--- src/rtl/hp_read_arbiter.sv ---
// Two-requester round-robin arbiter onto one Zynq HP AXI read port.
// Remaps AR into the fabric DDR window, tags ARID with the requester index and routes R back by tag.
module hp_read_arbiter #(
    parameter int          ID_W     = 5,
    parameter int          DATA_W   = 64,
    parameter int          MAX_OUT  = 4,
    parameter logic [3:0]  WIN_BASE = 4'h1
) (
    input  logic              clock,
    input  logic              reset_n,

    input  logic              s0_ar_valid,
    output logic              s0_ar_ready,
    input  logic [31:0]       s0_ar_addr,
    input  logic [ID_W-1:0]   s0_ar_id,
    input  logic [7:0]        s0_ar_len,
    input  logic [2:0]        s0_ar_size,
    input  logic [1:0]        s0_ar_burst,
    output logic              s0_r_valid,
    input  logic              s0_r_ready,
    output logic [ID_W-1:0]   s0_r_id,
    output logic [DATA_W-1:0] s0_r_data,
    output logic [1:0]        s0_r_resp,
    output logic              s0_r_last,

    input  logic              s1_ar_valid,
    output logic              s1_ar_ready,
    input  logic [31:0]       s1_ar_addr,
    input  logic [ID_W-1:0]   s1_ar_id,
    input  logic [7:0]        s1_ar_len,
    input  logic [2:0]        s1_ar_size,
    input  logic [1:0]        s1_ar_burst,
    output logic              s1_r_valid,
    input  logic              s1_r_ready,
    output logic [ID_W-1:0]   s1_r_id,
    output logic [DATA_W-1:0] s1_r_data,
    output logic [1:0]        s1_r_resp,
    output logic              s1_r_last,

    output logic              m_ar_valid,
    input  logic              m_ar_ready,
    output logic [31:0]       m_ar_addr,
    output logic [ID_W:0]     m_ar_id,
    output logic [7:0]        m_ar_len,
    output logic [2:0]        m_ar_size,
    output logic [1:0]        m_ar_burst,
    output logic [3:0]        m_ar_cache,
    output logic [2:0]        m_ar_prot,
    output logic [3:0]        m_ar_qos,
    output logic              m_ar_lock,

    input  logic              m_r_valid,
    output logic              m_r_ready,
    input  logic [ID_W:0]     m_r_id,
    input  logic [DATA_W-1:0] m_r_data,
    input  logic [1:0]        m_r_resp,
    input  logic              m_r_last,

    output logic              err_unexpected
);

    localparam logic [3:0] MAX_C = 4'(MAX_OUT);

    logic              ar_vld_q, ar_vld_d;
    logic [27:0]       ar_addr_q, ar_addr_d;
    logic [ID_W:0]     ar_id_q, ar_id_d;
    logic [7:0]        ar_len_q, ar_len_d;
    logic [2:0]        ar_size_q, ar_size_d;
    logic [1:0]        ar_burst_q, ar_burst_d;
    logic              last_q, last_d;
    logic [3:0]        cnt_q [2];
    logic [3:0]        cnt_d [2];
    logic              err_q, err_d;

    logic              can_load, grant, win, tag, r_done;
    logic [1:0]        elig, inc, dec;
    logic              unused_addr_hi;

    // The window base replaces the top nibble, so those address bits are never stored.
    assign unused_addr_hi = ^{s0_ar_addr[31:28], s1_ar_addr[31:28]};

    assign can_load = !ar_vld_q || m_ar_ready;
    assign elig[0]  = s0_ar_valid && (cnt_q[0] < MAX_C);
    assign elig[1]  = s1_ar_valid && (cnt_q[1] < MAX_C);
    assign win      = (elig[0] && elig[1]) ? !last_q : elig[1];
    assign grant    = reset_n && can_load && (elig != 2'b00);

    assign s0_ar_ready = grant && !win;
    assign s1_ar_ready = grant && win;

    assign m_ar_valid = ar_vld_q;
    assign m_ar_addr  = {WIN_BASE, ar_addr_q};
    assign m_ar_id    = ar_id_q;
    assign m_ar_len   = ar_len_q;
    assign m_ar_size  = ar_size_q;
    assign m_ar_burst = ar_burst_q;
    assign m_ar_cache = 4'b0011;
    assign m_ar_prot  = 3'b000;
    assign m_ar_qos   = 4'b0000;
    assign m_ar_lock  = 1'b0;

    assign tag        = m_r_id[ID_W];
    assign s0_r_valid = m_r_valid && !tag;
    assign s1_r_valid = m_r_valid && tag;
    assign m_r_ready  = tag ? s1_r_ready : s0_r_ready;
    assign s0_r_id    = m_r_id[ID_W-1:0];
    assign s1_r_id    = m_r_id[ID_W-1:0];
    assign s0_r_data  = m_r_data;
    assign s1_r_data  = m_r_data;
    assign s0_r_resp  = m_r_resp;
    assign s1_r_resp  = m_r_resp;
    assign s0_r_last  = m_r_last;
    assign s1_r_last  = m_r_last;

    assign r_done = m_r_valid && m_r_ready && m_r_last;
    assign inc    = {s1_ar_valid && s1_ar_ready, s0_ar_valid && s0_ar_ready};
    assign dec    = {r_done && tag, r_done && !tag};

    always_comb begin
        ar_vld_d   = ar_vld_q;
        ar_addr_d  = ar_addr_q;
        ar_id_d    = ar_id_q;
        ar_len_d   = ar_len_q;
        ar_size_d  = ar_size_q;
        ar_burst_d = ar_burst_q;
        last_d     = last_q;
        cnt_d[0]   = cnt_q[0];
        cnt_d[1]   = cnt_q[1];
        err_d      = err_q;

        if (can_load) begin
            ar_vld_d = grant;
        end
        if (grant) begin
            last_d     = win;
            ar_addr_d  = win ? s1_ar_addr[27:0] : s0_ar_addr[27:0];
            ar_id_d    = {win, (win ? s1_ar_id : s0_ar_id)};
            ar_len_d   = win ? s1_ar_len   : s0_ar_len;
            ar_size_d  = win ? s1_ar_size  : s0_ar_size;
            ar_burst_d = win ? s1_ar_burst : s0_ar_burst;
        end

        // An rlast for a requester with nothing outstanding is flagged rather than underflowing.
        for (int k = 0; k < 2; k++) begin
            if (inc[k] && !dec[k]) begin
                cnt_d[k] = cnt_q[k] + 4'd1;
            end else if (dec[k] && !inc[k]) begin
                if (cnt_q[k] == 4'd0) err_d = 1'b1;
                else                  cnt_d[k] = cnt_q[k] - 4'd1;
            end
        end
    end

    always_ff @(posedge clock) begin
        if (!reset_n) begin
            ar_vld_q   <= 1'b0;
            ar_addr_q  <= '0;
            ar_id_q    <= '0;
            ar_len_q   <= '0;
            ar_size_q  <= '0;
            ar_burst_q <= '0;
            last_q     <= 1'b1;
            cnt_q[0]   <= 4'd0;
            cnt_q[1]   <= 4'd0;
            err_q      <= 1'b0;
        end else begin
            ar_vld_q   <= ar_vld_d;
            ar_addr_q  <= ar_addr_d;
            ar_id_q    <= ar_id_d;
            ar_len_q   <= ar_len_d;
            ar_size_q  <= ar_size_d;
            ar_burst_q <= ar_burst_d;
            last_q     <= last_d;
            cnt_q[0]   <= cnt_d[0];
            cnt_q[1]   <= cnt_d[1];
            err_q      <= err_d;
        end
    end

    assign err_unexpected = err_q;

endmodule

--- config.mk ---
export PLATFORM = ihp-sg13g2
export DESIGN_NAME = hp_read_arbiter
export DESIGN_NICKNAME = d
export VERILOG_FILES = /design/src/rtl/hp_read_arbiter.sv
export SDC_FILE = /design/constraint.sdc
export NUM_CORES = 1
export LEC_CHECK = 0
export BUFFER_PORTS_ARGS = -buffer_cell sg13g2_buf_1
export CAP_MARGIN = 20
export CORE_UTILIZATION = 38
export CTS_CLUSTER_DIAMETER = 30
export CTS_CLUSTER_SIZE = 7
export DETAILED_ROUTE_END_ITERATION = 7
export PLACE_DENSITY = 0.81
export SLEW_MARGIN = 20
export SYNTH_ARGS = -nofsm -noshare
export SYNTH_HDL_FRONTEND = slang
export SYNTH_SLANG_ARGS = --single-unit
--- constraint.sdc ---
create_clock -name clock -period 1.4 [get_ports clock]
set_input_delay 0.07 -clock clock [delete_from_list [all_inputs] [get_ports clock]]
set_output_delay 0.07 -clock clock [all_outputs]
set_load 0.005 [all_outputs]
==> key figures, run 1 <==
Synthesis
  – Syn Area/Cell: 14.0 µm²
  – Post-synth top cells: 165 x buf_1, 58 x dfrbpq_1, 52 x a21oi_1, 50 x nand2_1, 47 x a22oi_1
  – Simple-Gate Fraction of Synth Area: 0.124
  – Post-Syn Area: about 6500 µm²
  – Largest cells by area after synthesis: dfrbpq_1 44%, buf_1 19%, a22oi_1 7.9%
  – Cell count after synthesis: 461
  – Post-synth cell types: 34
  – Mux contribution to synthesized area: 0.00280
  – Post-synth top area share: 0.439
  – Xor/xnor cell area share of the yosys netlist: 0
  – Sequential element share of the synthesized area: 0.439
  – Top FF cell, synth: dfrbpq_1
  – Count leader, synth: buf_1
  – Compound-gate portion of the synthesized area: 0.177
  – Largest family of logic cells by synthesized area: buffers and inverters
  – Area leader, netlist: dfrbpq_1
  – Ys Warns: 1
  – #FFs+latches synth: 58

STA
  – Slew at the pin closest to its max-slew limit: 0.350 ns
  – Final Cycle Share: 0.951
  – Hold Vio Cnt, Final: 0
  – Sum Neg Setup Slack: 0 ns
  – Final hold slack: 0.0566 ns
  – Fin crit period: 1.33 ns
  – Slew Limit Fails: 0
  – Clock Skew: 0.0109 ns
  – Maximum clock frequency: 751 MHz
  – Endpoints failing setup: 0
  – Slew Limit Headroom: 0.860
  – Max-fanout violation count: 1

Floorplan
  – Die area: around 27000 µm²
  – Row count: 34
  – Die H: approximately 170 µm
  – Core Area: 16700 µm²
  – Top-Level Pins: between 300 and 400
  – Die X: 166 µm
  – Initial Util: 0.387
  – N_taps: 0

Setup path
  – CP Capture Type: primary output
  – Crit-path max FO: 8
  – Data required time of the critical path: 1.33 ns
  – Setup CP Type: reg2out
  – Worst setup SP type: flip-flop
  – Data arrival, critical path: 1.26 ns
  – Critical path cell sequence: nor2_2 -> buf_1 -> nand3_1 -> nand2_2 -> inv_4 -> buf_4 -> buf_1
  – CP max stage cell: dfrbpq_1
  – Slowest Stage Delay on Critical Path: 0.20 ns
  – Most used cell, CP: buf_1

CTS
  – CTS tree: done
  – Reg clk slew, reported paths: roughly 0.030 ns
  – Clock Latency Late Sink: 0.34 ns
  – H-tree depth: 4
  – CTS root buffer: buf_4
  – Maximum clock path buffer count: 2
  – Sink Count: 58
  – Number of CTS-inserted buffers: 17

Placement
  – RePlAce Congestion: 0.593
  – DP HPWL: 11400 µm
  – Port Buffer Count: 157

Finish
  – Layout cell share with drive strength beyond 1: 0.0522
  – Final nets: about 850
  – Area Growth Syn to Fin: 37.4%
  – N_diodes: 0

Outcome
  – Failing checks: max-fanout violations
  – Outcome: complete, but fails checks

Drt
  – Post-Route WL: 18300 µm
  – Initial DRT Pass Iterations: 5
  – Initial DRC Count: 250
  – Antenna Nets Post-Route: 0
  – Via density: 5.68
  – DRC: 0
  – Routed via count: ~3800
  – Routed len/inst: 27.4 µm

GRT
  – First-pass GRT wire length: 26400 µm
  – Vias in the first global route: 3654
  – Antenna violations before repair: 0
  – Largest net degree at the start of global routing: 17
  – GR Util All Layers: 0.0895
  – GRT overflow: 0

Power and ir drop
  – Power Density: 490 nW/µm²
  – Peak VDD IR: 4.77 mV
  – Leakage power: approximately 560 nW

Job
  – Max Cap Viol: 0

Worst hold path
  – Worst hold path type: in2reg
[report_power, final]
| group | total [W] | internal (W) | switching (W) |
|---|---|---|---|
| logic | 0.000582 | 0.000313 | 0.000269 |
| clock network | 0.00137 | 0.000873 | 0.000496 |
| registers | 0.00241 | 0.00237 | 0.0000386 |
| total | 0.00436 | 0.00356 | 0.000804 |
[through the flow]
step	power (W)	utilization	area (µm²)	setup slack, ns	cells
floorplan	0.00276	-	7000	0.333	533
global placement	0.00280	0.409	6840	0.121	545
detailed placement	0.00281	0.409	6840	0.0664	545
CTS	0.00436	0.527	8810	0.0106	663
global route	0.00454	0.532	8900	-0.0234	670
finish	0.00436	0.532	8900	0.0682	670
[registers in the layout, summed over array words and instances (netlist names)]
name / cells
ar_addr_q: 28
cnt_q: 8
m_ar_size: 3
m_ar_len: 8
last_q: 1
m_ar_burst: 2
err_unexpected: 1
m_ar_valid: 1
m_ar_id: 6
[worst paths after layout]
path | startpoint | to | slack, ns | cells past startpoint
min | s1_ar_valid | m_ar_valid$_SDFFE_PN0P_ | 0.06 | 3
max reg2reg | cnt_q[0][2]$_SDFFE_PN0P_ | ar_addr_q[8]$_SDFFE_PN0P_ | 0.13 | 8
min reg2reg | m_ar_id[4]$_SDFFE_PN0P_ | m_ar_id[4]$_SDFFE_PN0P_ | 0.29 | 2
max | cnt_q[0][2]$_SDFFE_PN0P_ | s1_ar_ready | 0.07 | 7
[logic make-up after synthesis]
group | Yosys count
AOI/OAI and AO/OA | 113
buffers and inverters | 193
DFF | 58
muxes | 1
other | 2
and+or+nand+nor | 94
[critical path, delay by kind of cell, from the launching register on]
| family | cells | cell delay [ns] |
|---|---|---|
| and+or+nand+nor | 3 | 0.37 |
| buffers and inverters | 4 | 0.37 |
| DFF | 1 | 0.20 |
[repair_timing]
action	CTS	global route
hold buffers	93	0
endpoints found under the setup margin	2	17
hold endpoints to repair	47	0
pin swaps	2	3
setup buffers	2	7
gates resized for setup	3	10
[final cells by class]
type / instances / area [µm²]
Fill cell: 896 / 7820
Timing Repair Buffer: 299 / 3060
Sequential cell: 58 / 2840
Multi-Input combinational cell: 208 / 1980
Tie cell: 74 / 537
Clock buffer: 17 / 392
Inverter: 8 / 52.6
Clock inverter: 6 / 32.7
[metal layers]
| layer | global-route usage | vias up | wire (µm) |
|---|---|---|---|
| Metal1 | - | 1797 | - |
| Metal2 | 0.231 | 1747 | 9540 |
| Metal3 | 0.121 | 259 | 7050 |
| Metal4 | 0.0206 | 2 | 1730 |
| Metal5 | 0 | - | 7 |
[cell usage in the layout (no fill, tap or decap), types with 11 or more instances in the layout]
cell type and instances:
buf_8 17, a22oi_1 47, tielo 13, dfrbpq_1 58, buf_1 197, inv_1 11, nand2_1 49, tiehi 61
a21oi_1 52, dlygate4sd3_1 93
Note: power is estimated with default switching activity, not from simulation.
==> inputs of run 2 (changes only) <==
ABC_AREA = 1   (was not set)
PLACE_DENSITY = 0.82   (was 0.81)
==> run 2 against run 1 <==
Compared with the run above: the flow still finishes with violations (max-fanout violations); total power rose by 9.7%; cell count rose by 1.8%; first-iteration DRC count is 9.2% higher; final area rose by 1.2%; critical path type is now reg2reg.
==> key figures, run 2 <==
Power and ir drop
  – Clock Power Share: 0.286
  – Leakage power: a little over 500 nW
  – Cell-internal power: 0.00380 W
  – Switching pwr: 0.000987 W
  – Peak VDD IR: about 5.3 mV
  – Power Density: 531 nW/µm²
  – Sw frac: 0.206
  – Register share of total power: 0.532
  – Comb pwr share: 0.182

Synthesis
  – Syn Area/Cell: 13.3 µm²
  – Top FF cell, synth: dfrbpq_1
  – Area leader, netlist: dfrbpq_1
  – Post-synth top cells: 170 x buf_1, 58 x dfrbpq_1, 57 x nand2_1, 41 x a21oi_1, 34 x a22oi_1
  – Cell count after synthesis: between 400 and 500
  – Post-synth cell types: 23
  – #FFs+latches synth: 58
  – Largest cells by area after synthesis: dfrbpq_1 45%, buf_1 20%, nand2_1 6.6%
  – Post-synth top area share: 0.452
  – Count leader, synth: buf_1
  – Ys Warns: 1
  – Sequential element share of the synthesized area: 0.452
  – Post-Syn Area: 6290 µm²

STA
  – Post-route setup slack: a little over 0.06 ns
  – Slew at the pin closest to its max-slew limit: about 0.20 ns
  – Clock Skew: between 0.003 and 0.004 ns
  – Hold Vio Cnt, Final: 0
  – Slew Limit Headroom: 0.920
  – Max-fanout violation count: 1
  – Slew Limit Fails: 0
  – Sum Neg Setup Slack: 0 ns
  – Fin crit period: 1.34 ns
  – Endpoints failing setup: 0
  – Maximum clock frequency: 747 MHz
  – Final Cycle Share: 0.956

Setup path
  – Flop2flop setup slack: 0.06 ns
  – Data arrival, critical path: 1.54 ns
  – CP Capture Type: flip-flop
  – Setup CP Type: reg2reg
  – Data required time of the critical path: between 1.5 and 2 ns
  – Worst setup SP type: flip-flop
  – Crit-path max FO: 5

Floorplan
  – Core Area: 16000 µm²
  – Die H: 164 µm
  – Initial Util: 0.393
  – Die area: 26800 µm²
  – N_taps: 0
  – Die X: 164 µm
  – Row count: 33
  – Top-Level Pins: between 300 and 400

Drt
  – Routed via count: 3681
  – Post-Route WL: 18500 µm
  – Via density: 5.40
  – Antenna Nets Post-Route: 0
  – Initial DRC Count: 273
  – Initial DRT Pass Iterations: 4
  – Routed len/inst: approximately 27 µm
  – DRC: 0

GRT
  – GRT overflow: 0
  – Antenna violations before repair: 0
  – GR Util All Layers: 0.0925
  – Vias in the first global route: approximately 3700
  – Largest net degree at the start of global routing: 17
  – First-pass GRT wire length: 26900 µm

CTS
  – Sink Count: slightly below 60
  – CTS root buffer: buf_4
  – Reg clk slew, reported paths: 0.03 ns
  – Clock Latency Late Sink: 0.33 ns
  – Maximum clock path buffer count: 2
  – H-tree depth: 4
  – CTS tree: done
  – Number of CTS-inserted buffers: 17

Placement
  – Port Buffer Count: between 150 and 200
  – Dpl ws: 0.163 ns
  – RePlAce Congestion: just under 0.6
  – DP HPWL: 12100 µm

Finish
  – N_diodes: 0
  – Most frequent cells in the layout: 187 x buf_1, 92 x dlygate4sd3_1, 61 x tiehi, 57 x dfrbpq_1, 54 x nand2_1
  – Register bank with the most flops: ar_addr_q
  – Fillers: 850
  – Area of the multi-input gates: 1970 µm²
  – Final nets: 859
  – Area Growth Syn to Fin: 43.3%
  – Layout cell share with drive strength beyond 1: 0.0689
  – Commonest non-fill, non-tap cell in the layout: buf_1
  – Number of flip-flops in the largest register: 28
  – Register Area: 2840 µm²

Job
  – Max Cap Viol: 0

Outcome
  – Outcome: complete, but fails checks
  – Failing checks: max-fanout violations

Worst hold path
  – Worst hold path type: in2reg
## run 2: changes by cell type after synthesis, moves of 6 or more
cell | before | now
a221oi_1 | 6 | 12
inv_1 | 6 | 15
nor2b_1 | 4 | 14
o21ai_1 | 6 | 12
a21oi_1 | 52 | 41
nor2_1 | 6 | 20
a22oi_1 | 47 | 34
nand2_1 | 50 | 57
## run 2: power groups by stage
stage               logic, W  clock network [W]  registers (W)
global placement    0.000634                  0        0.00256
detailed placement  0.000656                  0        0.00256
finish              0.000870            0.00137        0.00255
CTS                 0.000819            0.00140        0.00254
floorplan           0.000457                  0        0.00256
global route        0.000958            0.00149        0.00256
## run 2: what timing repair did
action                                 in CTS  in global routing
hold buffers                               91                  2
gates resized for setup                     0                  9
setup buffers                               1                  7
endpoints found under the hold margin      51                  2
pin swaps                                   0                  6
setup endpoints to repair                   1                 12
## run 2: through the flow
stage,area (µm²),total power (W),util,cells,hold slack [ns]
after global placement,6980,0.00319,0.437,559,0.140
final,9010,0.00478,0.563,682,0.00804
after global routing,9010,0.00500,0.563,682,0.000959
after detailed placement,6980,0.00322,0.437,559,0.140
after floorplan,6810,0.00301,-,546,0.167
after CTS,8900,0.00476,0.557,674,0.000349
## run 2: logic make-up after synthesis
family                 count (synthesis)  share of synthesized area
AOI/OAI and AO/OA                    100                      0.165
and+or+nand+nor                      115                      0.147
DFF                                   58                      0.452
other                                  2                    0.00231
buffers and inverters                199                      0.234
## run 2: area by class of cell
| class | instances | area share |
|---|---|---|
| Inverter | 19 | 0.0127 |
| Multi-Input combinational cell | 215 | 0.219 |
| Clock inverter | 6 | 0.00363 |
| Sequential cell | 58 | 0.316 |
| Timing Repair Buffer | 293 | 0.346 |
| Tie cell | 74 | 0.0596 |
| Clock buffer | 17 | 0.0435 |
## run 2: worst max-delay path: stages (launching register included)
cell and delay (ns):
dfrbpq_1 0.19, nor2_2 0.08, nand2_2 0.08, a21oi_2 0.12
nand2_2 0.11, buf_8 0.10, nor2b_1 0.05, a221oi_1 0.04
dlygate4sd3_1 0.40, nor2_1 0.05
## run 2: path summary, 6_finish.rpt
kind,start,endpoint,cells past startpoint
hold reg to reg,m_ar_id[5]$_SDFFE_PN0P_,m_ar_id[5]$_SDFFE_PN0P_,2
setup / recovery,cnt_q[0][7]$_SDFFE_PN0P_,ar_addr_q[12]$_SDFFE_PN0P_,9
hold / removal,s0_ar_len[3],m_ar_len[3]$_SDFFE_PN0P_,4
setup reg to reg,cnt_q[0][7]$_SDFFE_PN0P_,ar_addr_q[12]$_SDFFE_PN0P_,9
## run 2: routing by layer
layer	vias to the layer above	share of wire	routed length, µm	global-route usage
Metal5	-	0	0	0
Metal2	1675	0.55	10200	0.249
Metal1	1806	-	-	-
Metal3	200	0.38	6970	0.120
Metal4	0	0.073	1350	0.0170
==> inputs of run 3 (changes only) <==
GPL_TIMING_DRIVEN = 0   (was not set)
==> run 3 against run 2 <==
Compared with the run above: largest power group unchanged; core utilization is 14 points higher; die area stayed put; fmax is 0.92% higher; sequential cell count stayed put; setup slack better by 0.012 ns; total power is 5.1% higher; via count is 28% higher; clock power hardly changed; the flow still finishes with violations (max-fanout violations); critical path depth is 2 higher; clock skew is 0.0030 ns higher; combinational power is 29% higher; register-to-register slack hardly changed.
==> key figures, run 3 (synthesized netlist as in run 2, its figures left out) <==
Outcome
  – Outcome: complete, but fails checks
  – Failing checks: max-fanout violations

STA
  – RSZ-0062 raised after global routing: true
  – Hold Vio Cnt, Final: 0
  – Slew Limit Fails: 0
  – Final hold slack: 0.0123 ns
  – Fin crit period: ~1.3 ns
  – Endpoints failing setup: 0
  – Clock Skew: 0.00664 ns
  – Slew at the pin closest to its max-slew limit: approximately 0.19 ns
  – Max-fanout violation count: 1
  – Slew Limit Headroom: 0.926
  – Post-route setup slack: ~0.074 ns
  – Final Cycle Share: 0.947
  – Maximum clock frequency: 754 MHz

Placement
  – DP HPWL: 18500 µm
  – Dpl ws: -0.273 ns
  – RePlAce Congestion: 0.603
  – Port Buffer Count: 299

Setup path
  – CP Capture Type: flip-flop
  – Crit-path max FO: 8
  – Slowest Stage Delay on Critical Path: 0.19 ns
  – Worst setup SP type: flip-flop
  – Setup CP Type: reg2reg
  – CP max stage cell: dfrbpq_2
  – Worst Path Buf+Inv: 6
  – CP delay by family, top: buffers and inverters
  – Critical path cell sequence: nor2_2 -> nand2_2 -> inv_2 -> nand3_1 -> inv_2 -> buf_4 -> buf_4 -> buf_8 -> buf_4 -> a22oi_1 -> a21oi_1
  – Most used cell, CP: buf_4
  – Data required time of the critical path: between 1.5 and 2 ns
  – Data arrival, critical path: 1.52 ns

Finish
  – Most frequent cells in the layout: 490 x buf_1, 92 x dlygate4sd3_1, 61 x tiehi, 56 x dfrbpq_1, 55 x nand2_1
  – Area Growth Syn to Fin: 79.0%
  – Final nets: 1170
  – Fillers: around 770
  – Core Util, Final: 0.704
  – Register bank with the most flops: ar_addr_q
  – N_diodes: 0
  – Layout cell share with drive strength beyond 1: 0.0564
  – Number of flip-flops in the largest register: 28
  – Commonest non-fill, non-tap cell in the layout: buf_1

Power and ir drop
  – Power Density: 447 nW/µm²
  – Peak VDD IR: 5.90 mV
  – Leakage power: 385 nW

GRT
  – First-pass GRT wire length: between 30000 and 40000 µm
  – Vias in the first global route: 4687
  – Antenna violations before repair: 0
  – Largest net degree at the start of global routing: 17
  – GR Util All Layers: 0.125
  – GRT overflow: 0

Floorplan
  – Die area: 26800 µm²
  – Row count: 33
  – Core Area: 16000 µm²
  – Initial Util: 0.393
  – Die X: 164 µm
  – N_taps: 0
  – Die H: around 160 µm
  – Top-Level Pins: just under 400

CTS
  – Clock Latency Late Sink: 0.33 ns
  – Maximum clock path buffer count: 2
  – H-tree depth: 4
  – Sink Count: 58
  – CTS tree: done
  – Reg clk slew, reported paths: 0.03 ns
  – CTS root buffer: buf_4
  – Number of CTS-inserted buffers: 17

Drt
  – DRC: 0
  – Via density: 4.73
  – Antenna Nets Post-Route: 0
  – Post-Route WL: 26000 µm
  – Initial DRT Pass Iterations: 4
  – Routed via count: 4696
  – Initial DRC Count: 285
  – Routed len/inst: about 26 µm

Job
  – Max Cap Viol: 0

Worst hold path
  – Worst hold path type: in2reg
-- run 3: timing repair --
item,in CTS,in global routing
setup buffers,8,6
setup endpoints to repair,31,31
pin swaps,2,5
gates resized for setup,10,16
endpoints found under the hold margin,47,0
gates cloned,0,0
hold buffers,92,0
-- run 3: report_power, final --
part | internal (W) | total (W) | switching [W]
Combinational | 0.000578 | 0.00112 | 0.000538
Clock | 0.000871 | 0.00137 | 0.000496
Sequential | 0.00248 | 0.00255 | 0.0000676
-- run 3: cell type report --
type / instances / area [µm²] / area share
Buffer: 180 / 1380 / 0.122
Clock buffer: 17 / 392 / 0.0348
Clock inverter: 6 / 32.7 / 0.00290
Inverter: 19 / 111 / 0.00983
Multi-Input combinational cell: 215 / 1970 / 0.175
Sequential cell: 58 / 2840 / 0.253
Tie cell: 74 / 537 / 0.0477
Timing Repair Buffer: 424 / 3990 / 0.354
-- run 3: metrics by stage --
| step | setup TNS, ns | cell area, µm² | power, W | instances |
|---|---|---|---|---|
| floorplan | 0 | 6810 | 0.00301 | 546 |
| global placement | 0 | 8980 | 0.00337 | 845 |
| detailed placement | -3.91 | 9130 | 0.00342 | 866 |
| CTS | -0.0118 | 11200 | 0.00498 | 989 |
| global route | -0.0612 | 11300 | 0.00525 | 993 |
| finish | 0 | 11300 | 0.00503 | 993 |
-- run 3: worst paths after layout --
path | slack, ns | cells after the start | from | end
worst max-delay path | 0.07 | 11 | cnt_q[0][6]$_SDFFE_PN0P_ | m_ar_size[1]$_SDFFE_PN0P_
worst min-delay path | 0.01 | 4 | s0_ar_len[0] | m_ar_len[0]$_SDFFE_PN0P_
worst max register to register | 0.07 | 11 | cnt_q[0][6]$_SDFFE_PN0P_ | m_ar_size[1]$_SDFFE_PN0P_
worst min register to register | 0.32 | 2 | last_q$_SDFFE_PN1P_ | last_q$_SDFFE_PN1P_
-- run 3: tightest hold or removal path, cell delays in order --
cell,delay [ns]
buf_1,0.05
nor2b_1,0.07
a221oi_1,0.07
nor2_1,0.04
-- run 3: layer usage --
metal / track usage / wire length [µm]
Metal3: 0.177 / 10500
Metal4: 0.0104 / 1720
Metal2: 0.330 / 13800
Metal5: 0 / 5
